## src/rtl/opb_register_bank_ppc2simulink.sv

```systemverilog
// OPB slave giving the PowerPC a bank of 32-bit control registers for the fabric,
// with byte enables, read-back, per-register write strobes and self-clearing pulse mode.
module opb_register_bank_ppc2simulink #(
  parameter logic [31:0] C_BASEADDR   = 32'hFFFF_FFFF,
  parameter logic [31:0] C_HIGHADDR   = 32'h0000_0000,
  parameter int          C_OPB_AWIDTH = 32,
  parameter int          C_OPB_DWIDTH = 32,
  parameter int          C_NUM_REGS   = 4,
  parameter logic [63:0] C_PULSE_MASK = 64'd0,
  parameter int          C_PULSE_LEN  = 1,
  parameter string       C_FAMILY     = "virtex5"
) (
  input  logic                        OPB_Clk,
  input  logic                        OPB_Rst,
  input  logic [0:C_OPB_AWIDTH-1]     OPB_ABus,
  input  logic [0:3]                  OPB_BE,
  input  logic [0:C_OPB_DWIDTH-1]     OPB_DBus,
  input  logic                        OPB_RNW,
  input  logic                        OPB_select,
  input  logic                        OPB_seqAddr,
  output logic [0:C_OPB_DWIDTH-1]     Sl_DBus,
  output logic                        Sl_xferAck,
  output logic                        Sl_errAck,
  output logic                        Sl_retry,
  output logic                        Sl_toutSup,
  output logic [32*C_NUM_REGS-1:0]    user_data_out,
  output logic [C_NUM_REGS-1:0]       user_strobe
);

  localparam int                      IW         = C_OPB_AWIDTH - 2;
  localparam logic [C_OPB_AWIDTH-1:0] BASE       = C_OPB_AWIDTH'(C_BASEADDR);
  localparam logic [C_OPB_AWIDTH-1:0] HIGH       = C_OPB_AWIDTH'(C_HIGHADDR);
  localparam logic [15:0]             PULSE_LEN  = 16'(C_PULSE_LEN);
  localparam logic                    FAMILY_SET = (C_FAMILY != "");

  typedef enum logic [1:0] {
    S_IDLE = 2'd0,
    S_ACK  = 2'd1,
    S_WAIT = 2'd2
  } state_t;

  state_t                            state_q;
  logic                              hit_q;
  logic                              rnw_q;
  logic [3:0]                        be_q;
  logic [31:0]                       wdata_q;
  logic [IW-1:0]                     idx_q;
  logic                              ack_q;
  logic [31:0]                       rdata_q;
  logic [C_NUM_REGS-1:0][31:0]       regs_q, regs_d;
  logic [C_NUM_REGS-1:0][15:0]       cnt_q, cnt_d;
  logic [C_NUM_REGS-1:0]             strobe_q, strobe_d;

  logic [C_OPB_AWIDTH-1:0]           addr_s;
  logic [C_OPB_AWIDTH-1:0]           offset_s;
  logic                              hit_s;
  logic                              wr_s;
  logic [31:0]                       rd_s;
  logic                              unused_ok;

  assign addr_s    = OPB_ABus;
  assign offset_s  = addr_s - BASE;
  assign hit_s     = OPB_select && (addr_s >= BASE) && (addr_s <= HIGH);
  assign wr_s      = (state_q == S_ACK) && !rnw_q;
  assign unused_ok = ^{OPB_seqAddr, FAMILY_SET, offset_s[1:0]};

  // Read mux; indices past the bank fall through to zero.
  always_comb begin
    rd_s = 32'd0;
    for (int k = 0; k < C_NUM_REGS; k++) begin
      rd_s = (idx_q == IW'(k)) ? regs_q[k] : rd_s;
    end
  end

  // Register bank next state: byte-enabled commit, strobe, pulse countdown.
  always_comb begin
    regs_d   = regs_q;
    cnt_d    = cnt_q;
    strobe_d = '0;
    for (int k = 0; k < C_NUM_REGS; k++) begin
      if (wr_s && (idx_q == IW'(k))) begin
        strobe_d[k] = 1'b1;
        for (int b = 0; b < 4; b++) begin
          regs_d[k][8*b +: 8] = be_q[b] ? wdata_q[8*b +: 8] : regs_q[k][8*b +: 8];
        end
        cnt_d[k] = C_PULSE_MASK[k] ? PULSE_LEN : 16'd0;
      end else if (C_PULSE_MASK[k] && (cnt_q[k] == 16'd1)) begin
        regs_d[k] = 32'd0;
        cnt_d[k]  = 16'd0;
      end else if (cnt_q[k] != 16'd0) begin
        cnt_d[k] = cnt_q[k] - 16'd1;
      end else begin
        regs_d[k] = regs_q[k];
      end
    end
  end

  // Register bank flops; reset wins over a coincident commit.
  always_ff @(posedge OPB_Clk) begin
    if (OPB_Rst) begin
      regs_q   <= '0;
      cnt_q    <= '0;
      strobe_q <= '0;
    end else begin
      regs_q   <= regs_d;
      cnt_q    <= cnt_d;
      strobe_q <= strobe_d;
    end
  end

  // Transfer FSM: one ack per select assertion, request captured while idle.
  always_ff @(posedge OPB_Clk) begin
    if (OPB_Rst) begin
      state_q <= S_IDLE;
      hit_q   <= 1'b0;
      rnw_q   <= 1'b0;
      be_q    <= 4'd0;
      wdata_q <= 32'd0;
      idx_q   <= '0;
      ack_q   <= 1'b0;
      rdata_q <= 32'd0;
    end else begin
      hit_q <= hit_s && (state_q == S_IDLE);
      if ((state_q == S_IDLE) && !hit_q) begin
        rnw_q   <= OPB_RNW;
        be_q    <= OPB_BE;
        wdata_q <= OPB_DBus;
        idx_q   <= offset_s[C_OPB_AWIDTH-1:2];
      end
      case (state_q)
        S_IDLE: begin
          if (hit_q) begin
            state_q <= S_ACK;
            ack_q   <= 1'b1;
            rdata_q <= rnw_q ? rd_s : 32'd0;
          end else begin
            ack_q   <= 1'b0;
            rdata_q <= 32'd0;
          end
        end
        S_ACK: begin
          state_q <= S_WAIT;
          ack_q   <= 1'b0;
          rdata_q <= 32'd0;
        end
        S_WAIT: begin
          if (!OPB_select) begin
            state_q <= S_IDLE;
          end
          ack_q   <= 1'b0;
          rdata_q <= 32'd0;
        end
        default: begin
          state_q <= S_IDLE;
          ack_q   <= 1'b0;
          rdata_q <= 32'd0;
        end
      endcase
    end
  end

  assign Sl_xferAck    = ack_q;
  assign Sl_DBus       = rdata_q;
  assign Sl_errAck     = 1'b0;
  assign Sl_retry      = 1'b0;
  assign Sl_toutSup    = 1'b0;
  assign user_data_out = regs_q;
  assign user_strobe   = strobe_q;

endmodule

```

## config.mk

```make
export PLATFORM = asap7
export DESIGN_NAME = opb_register_bank_ppc2simulink
export DESIGN_NICKNAME = d
export VERILOG_FILES = /design/src/rtl/opb_register_bank_ppc2simulink.sv
export SDC_FILE = /design/constraint.sdc
export NUM_CORES = 1
export LEC_CHECK = 0
export BUFFER_PORTS_ARGS = -buffer_cell BUFx2_ASAP7_75t_R
export CORE_UTILIZATION = 60
export CORNER = TC
export DETAILED_ROUTE_END_ITERATION = 8
export GPL_ROUTABILITY_DRIVEN = 1
export PLACE_DENSITY = 0.87
export SLEW_MARGIN = 20
export SYNTH_ARGS = -nofsm -noshare
export SYNTH_HDL_FRONTEND = slang
export SYNTH_SLANG_ARGS = --single-unit
```

## constraint.sdc

```tcl
# times in ps, capacitances in fF
create_clock -name OPB_Clk -period 470 [get_ports OPB_Clk]
set_input_delay 23.5 -clock OPB_Clk [delete_from_list [all_inputs] [get_ports OPB_Clk]]
set_output_delay 23.5 -clock OPB_Clk [all_outputs]
set_load 1 [all_outputs]
```

==> impl_metrics.yaml, run 1 <==
timing:
  finClkSkew_ps: 7.88
  clock.fmax_mhz: 2830
  final_max_slew_viol_count: 0
  fin_hold_viols: 0
  period_needed_ps: 353
  timing.final.ws_setup_ps: 117
  tightest_slew_ps: 185
  tns_ps: 0
  max-slew-margin-rel_pct: 42.2
  setup_viol: 0
  timing.hold.ws_ps: 2.38
  unrepaired_setup_endpoints_after_global_routing: "no"
  min_period_over_period_pct: 75.1
yosys:
  synth_xor_xnor_area_share_pct: 3.14
  ys_types: 24
  synthAdderAreaFrac_pct: 0
  synth_largest_area_cell: "DFFHQNx1"
  synthesis.area_per_instance_um2: 0.146
  number_of_synthesis_warnings: 1
  netlist_top_cells_area: "DFFHQNx1, AOI211x1, AND3x1, INVx1, NAND2x1"
  yosys.area_share.simple_pct: 17.3
  synth.most_common_cell: "DFFHQNx1"
  flip_flop_and_latch_count_after_synthesis: 233
  yosys_most_used_dff: "DFFHQNx1"
  async_flop_share_pct: 0
  synthCells: 980
  ys_top_cells_by_count: "DFFHQNx1, INVx1, AOI211x1"
  synth.cell_area_um2: 143
  synth_compound_gate_area_share_pct: 22.6
  area_share_of_the_leading_cell_type_in_the_synthesized_netlist_pct: 47.5
  sequential_area_share_after_synthesis_pct: 47.5
  dominant_combinational_cell_family_by_area_after_synthesis: "compound AO/OA/AOI/OAI gates"
global_routing:
  vias_in_the_first_global_route: 10400
  grt_pass1_wl_um: 5190
  grt_start_max_net_pins: 98
  gr-usage-all-layers_pct: 12.9
  global_route_congestion_overflow_total: 0
routing:
  route.vias.total: 10800
  wirelength_m2_um: 1130
  postRouteWirelength_um: 3310
  ant_nets: 0
  route.detailed.vias_per_inst: 6.97
  number_of_optimization_iterations_in_the_first_detailed_route_pass: 4
  drtIter0Drc: 209
  detail_route.drc_violations: 0
  routed_wire_length_per_instance_um: 2.14
  wl_m4_um: 352
  detailroute.wirelength.m3_um: 1690
clocking:
  worstSkewPairLatency_ps: 97
  clock_tree.buffer_depth: 3
  cts.clk_slew.worst_paths_ps: 16
  post_cts_resize_count: 0
  htree_num_levels: 1
  cts_buffers: 26
  clock_tree_from_tritoncts: "built"
  cts.sink_count: 233
  cts_root_buffer: "BUFx4"
floorplan:
  chipHeight_um: 17.4
  design.die.area_um2: 304
  dieWidth_um: 17.4
  floorplan.rows: 56
  start_util_pct: 61.4
  pin_count: 241
  coreArea_um2: 233
power_and_ir_drop:
  share_comb_of_total_power_pct: 10.4
  power-per-cell-area_nw_per_um2: 6800
  worst_ir_drop_vdd_v: 0.00377
  power_switching_share_pct: 23.2
  switching_power_uw: 287
  leakage_nw: 155
  power.sequential.fraction_pct: 50.3
  intPower_uw: 951
  share_clk_of_total_power_pct: 39.3
critical_path:
  critical_path_required_ps: 553
  crit_top_cell: "AND4x2"
  slack_of_the_worst_reg_to_reg_path_ps: 117
  crit_path_cell_trace: "AND4x2 -> AND4x2 -> AND3x1 -> BUFx3 -> AND4x1 -> AOI211x1"
  startpoint_type: "flop"
  critPathTopFamily: "simple AND/OR/NAND/NOR gates"
  timing.critical_path.buf_inv: 1
  criticalPathCategory: "flop to flop"
  crit_path_max_delay_cell_type: "AND3x1"
  timing.critical_path.fanout_max: 17
  critPathCaptureType: "flop"
  max_stage_delay_ps: 82
  wp_data_arrival_ps: 436
placement:
  place_hpwl_um: 2090
  setup_slack_after_placement_ps: 133
  numPortBuffers: 235
  gp_congestion: 0.549
status:
  outcome: "finished, final reports clean"
flow_run:
  drv.max_cap_violation_count: 0
layout:
  drive_gt1_share_pct: 41.5
  area.sequential_um2: 67.9
  layout-area-overhead-vs-synth_pct: 27.3
  num-nets-final: 1491
  fillerInstances: 895
  multi_input_comb_area_um2: 61.5
  antenna_cells_inserted: 0
hold_path:
  hold_path_class: "input pin to flop"
registers in the layout, summed over array words and instances, names as in the netlist:
name and cells:
Sl_DBus 32, state_q 2, be_q 4, wdata_q 32
idx_q 30, user_strobe 4, user_data_out 128, rnw_q 1
tightest hold or removal path, delay by kind of cell:
family / cells / cell delay, ps
AO/OA/AOI/OAI: 1 / 21
buffers and inverters: 2 / 53
cell type report:
type | instances | share of cell area [%]
inverter | 173 | 4.16
tie | 37 | 0.889
timing repair buffer | 446 | 18.1
multi-input combinational | 501 | 33.8
clock buffer | 47 | 3.95
sequential | 233 | 37.3
tap | 112 | 1.79
cells by family (layout without fill, tap and decap cells):
family | Yosys count | count (layout)
and+or+nand+nor | 259 | 259
other | 1 | 37
DFF | 233 | 233
xor gates and xnor gates | 28 | 28
buffers and inverters | 245 | 666
AOI/OAI and AO/OA | 214 | 214
placed cells by master, fill, tap and decap left out, types with 24 or more instances in the layout:
cell      count
AND3x1      113
AND4x1       44
AOI211x1    130
BUFx2       435
BUFx8        24
DFFHQNx1    233
INVx1       173
NAND2x1      62
OA211x2      45
TIELOx1      37
XNOR2x2      24
per-layer routing:
metal  vias to the layer above  share of wire (%)  global-route usage, %
M3                         791                 51                   27.5
M4                         177                 11                   3.35
M6                           0                  0                      0
M5                           0                4.4                   3.54
M1                        4199                  -                      -
M2                        5634                 34                   27.9
M7                           -                  0                      0
repair_timing:
action | 4_1_cts | 5_1_grt
setup buffers | 0 | 0
hold buffers | 198 | 1
endpoints found under the setup margin | 0 | 0
hold endpoints to repair | 107 | 1
per-stage QoR:
| stage | total power [mW] | std cells | util [%] | instance area [µm²] |
|---|---|---|---|---|
| detailed placement | 0.736 | 1303 | 68.9 | 160 |
| CTS | 1.23 | 1548 | 78.2 | 182 |
| global placement | 0.735 | 1303 | 68.9 | 160 |
| finish | 1.24 | 1549 | 78.2 | 182 |
| floorplan | 0.712 | 1016 | - | 145 |
| global route | 1.26 | 1549 | 78.2 | 182 |
worst paths after layout:
path                                         end                  start  depth (start not counted)
setup reg to reg  user_data_out[95]$_SDFFE_PP0P_  idx_q[9]$_SDFFE_PP0P_                          6
setup / recovery  user_data_out[95]$_SDFFE_PP0P_  idx_q[9]$_SDFFE_PP0P_                          6
hold / removal    user_data_out[33]$_SDFFE_PP0P_                OPB_Rst                          3
hold reg to reg            idx_q[9]$_SDFFE_PP0P_  idx_q[9]$_SDFFE_PP0P_                          1
power by group through the flow:
stage	logic [mW]	clock network (mW)	registers [mW]
after floorplan	0.0739	0	0.638
after CTS	0.125	0.487	0.623
final	0.128	0.487	0.623
after global routing	0.134	0.506	0.623
after global placement	0.0936	0	0.641
after detailed placement	0.0947	0	0.641
Note: power is estimated with default switching activity, not from simulation.
==> run 2: changes to the inputs <==
--- a/config.mk
+++ b/config.mk
@@ -6,11 +6,11 @@
 export NUM_CORES = 1
 export LEC_CHECK = 0
 export BUFFER_PORTS_ARGS = -buffer_cell BUFx2_ASAP7_75t_R
-export CORE_UTILIZATION = 60
+export CORE_UTILIZATION = 55
 export CORNER = TC
 export DETAILED_ROUTE_END_ITERATION = 8
 export GPL_ROUTABILITY_DRIVEN = 1
-export PLACE_DENSITY = 0.87
+export PLACE_DENSITY = 0.81
 export SLEW_MARGIN = 20
 export SYNTH_ARGS = -nofsm -noshare
 export SYNTH_HDL_FRONTEND = slang
==> constraint.sdc (replaced) <==
# times in ps, capacitances in fF
create_clock -name OPB_Clk -period 350 [get_ports OPB_Clk]
set_input_delay 17.5 -clock OPB_Clk [delete_from_list [all_inputs] [get_ports OPB_Clk]]
set_output_delay 17.5 -clock OPB_Clk [all_outputs]
set_load 1 [all_outputs]
==> impl_metrics.yaml, run 2 (synthesis gave the netlist of run 1 again) <==
status:
  outcome: "finished, final reports clean"
routing:
  postRouteWirelength_um: 3290
  ant_nets: 0
  routed_wire_length_per_instance_um: 2.08
  route.detailed.vias_per_inst: 6.87
  route.vias.total: 10900
  number_of_optimization_iterations_in_the_first_detailed_route_pass: 4
  detail_route.drc_violations: 0
  drtIter0Drc: 251
placement:
  numPortBuffers: 235
  gp_congestion: 0.541
  placedCellCount: 1315
  place_area_um2: 161
  place_hpwl_um: 2080
  setup_slack_after_placement_ps: 29.0
global_routing:
  grt_pass1_wl_um: 5100
  gr-usage-all-layers_pct: 11.7
  vias_in_the_first_global_route: 10400
  global_route_congestion_overflow_total: 0
  grt_start_max_net_pins: 86
floorplan:
  chipHeight_um: 18.1
  design.die.area_um2: 328
  dieWidth_um: 18.1
  floorplan.rows: 59
  pin_count: 241
  start_util_pct: 55.8
  coreArea_um2: 256
timing:
  min_period_over_period_pct: 95.7
  unrepaired_setup_endpoints_after_global_routing: "no"
  finClkSkew_ps: 8.19
  setup_viol: 0
  clock.fmax_mhz: 2980
  tightest_slew_ps: 270
  period_needed_ps: 335
  tns_ps: 0
  final_max_slew_viol_count: 0
  max-slew-margin-rel_pct: 15.5
  fin_hold_viols: 0
  timing.final.ws_setup_ps: 14.9
  timing.hold.ws_ps: 4.16
layout:
  final_cell_area_um2: 183
  fillerInstances: 1136
  drive_gt1_share_pct: 42.5
  most_frequent_cells_in_the_layout: "BUFx2, DFFHQNx1, INVx1, AOI211x1, AND3x1"
  antenna_cells_inserted: 0
  largest_reg_flops: 128
  layout-area-overhead-vs-synth_pct: 28.1
  most_common_cell_after_layout_fill_and_taps_aside: "BUFx2"
  num-nets-final: 1520
  layoutNonFillerInstCount: 1580
clocking:
  cts.sink_count: 233
  cts.clk_slew.worst_paths_ps: 16
  cts_root_buffer: "BUFx4"
  cts_buffers: 26
  clock_tree_from_tritoncts: "built"
  worstSkewPairLatency_ps: 97
  post_cts_resize_count: 0
  htree_num_levels: 1
  clock_tree.buffer_depth: 3
critical_path:
  critPathCaptureType: "flop"
  crit_path_cell_trace: "AND4x2 -> AND3x1 -> AND5x2 -> BUFx6f -> NAND2x1 -> AOI211x1"
  slack_of_the_worst_reg_to_reg_path_ps: 15
  startpoint_type: "flop"
  critPathTopFamily: "simple AND/OR/NAND/NOR gates"
  criticalPathCategory: "flop to flop"
  r2r.worst_path.cells: 6
  critical_path_required_ps: 423
  timing.critical_path.buf_inv: 1
  worst_r2r_dst: "user_data_out[116]$_SDFFE_PP0P_"
  max_stage_delay_ps: 66
  wp_data_arrival_ps: 408
  timing.critical_path.fanout_max: 18
  crit_path_max_delay_cell_type: "AND5x2"
  reg2reg_from: "idx_q[22]$_SDFFE_PP0P_"
power_and_ir_drop:
  worst_ir_drop_vdd_v: 0.00612
  leakage_nw: 156
  power-per-cell-area_nw_per_um2: 8610
hold_path:
  holdPathStages: 5
  worst_hold_startpoint: "OPB_ABus[28]"
  timing.hold.worst_endpoint: "idx_q[2]$_SDFFE_PP0P_"
  hold_path_class: "input pin to flop"
flow_run:
  drv.max_cap_violation_count: 0
[run 2: changes by cell type in the layout (fill, tap and decap cells not counted), sizes merged]
cell / previous run / this run
BUF: 493 / 518
[run 2: worst register-to-register path, delay by kind of cell, from the launching register on]
family	cells	stage delay, ps
simple gates	4	191
flops	1	58
buf+inv	1	36
compound gates	1	26
[run 2: what timing repair did]
item	CTS	global route
hold endpoints to repair	72	9
hold buffers	213	9
setup buffers	0	0
[run 2: worst max-delay path by stage]
stage | cells after the start | from | endpoint
after floorplan | 5 | idx_q[6]$_SDFFE_PP0P_ | user_data_out[15]$_SDFFE_PP0P_
after global placement | 6 | idx_q[7]$_SDFFE_PP0P_ | user_data_out[116]$_SDFFE_PP0P_
after detailed placement | 6 | idx_q[7]$_SDFFE_PP0P_ | user_data_out[116]$_SDFFE_PP0P_
after CTS | 6 | idx_q[22]$_SDFFE_PP0P_ | user_data_out[116]$_SDFFE_PP0P_
after global routing | 6 | idx_q[7]$_SDFFE_PP0P_ | user_data_out[116]$_SDFFE_PP0P_
final | 6 | idx_q[22]$_SDFFE_PP0P_ | user_data_out[116]$_SDFFE_PP0P_
[run 2: per-stage QoR]
stage	total power, mW	utilization [%]
floorplan	0.956	-
CTS	1.57	71.2
global route	1.61	71.4
detailed placement	0.989	62.8
global placement	0.988	62.8
finish	1.58	71.4
[run 2: area by class of cell]
class                           instances  area (µm²)  share of cell area (%)
Sequential cell                       233        67.9                    37.1
Multi-Input combinational cell        501        61.5                    33.6
Timing Repair Buffer                  475        35.2                    19.2
Inverter                              173        7.58                    4.14
Clock buffer                           43        5.85                    3.19
Tap cell                              118        3.44                    1.88
Tie cell                               37        1.62                   0.884
[run 2: report_power, final]
part / internal (mW) / leakage, nW / switching (mW)
Combinational: 0.0903 / 97.2 / 0.0868
Sequential: 0.813 / 51.8 / 0.0239
Clock: 0.300 / 7.45 / 0.263
Total: 1.20 / 156 / 0.373
[run 2: per-layer routing]
layer / routed length, µm / track usage, %
M7: 0 / 0
M5: 143 / 3.31
M3: 1660 / 25.2
M4: 357 / 3.32
M6: 0 / 0
M2: 1130 / 25.3
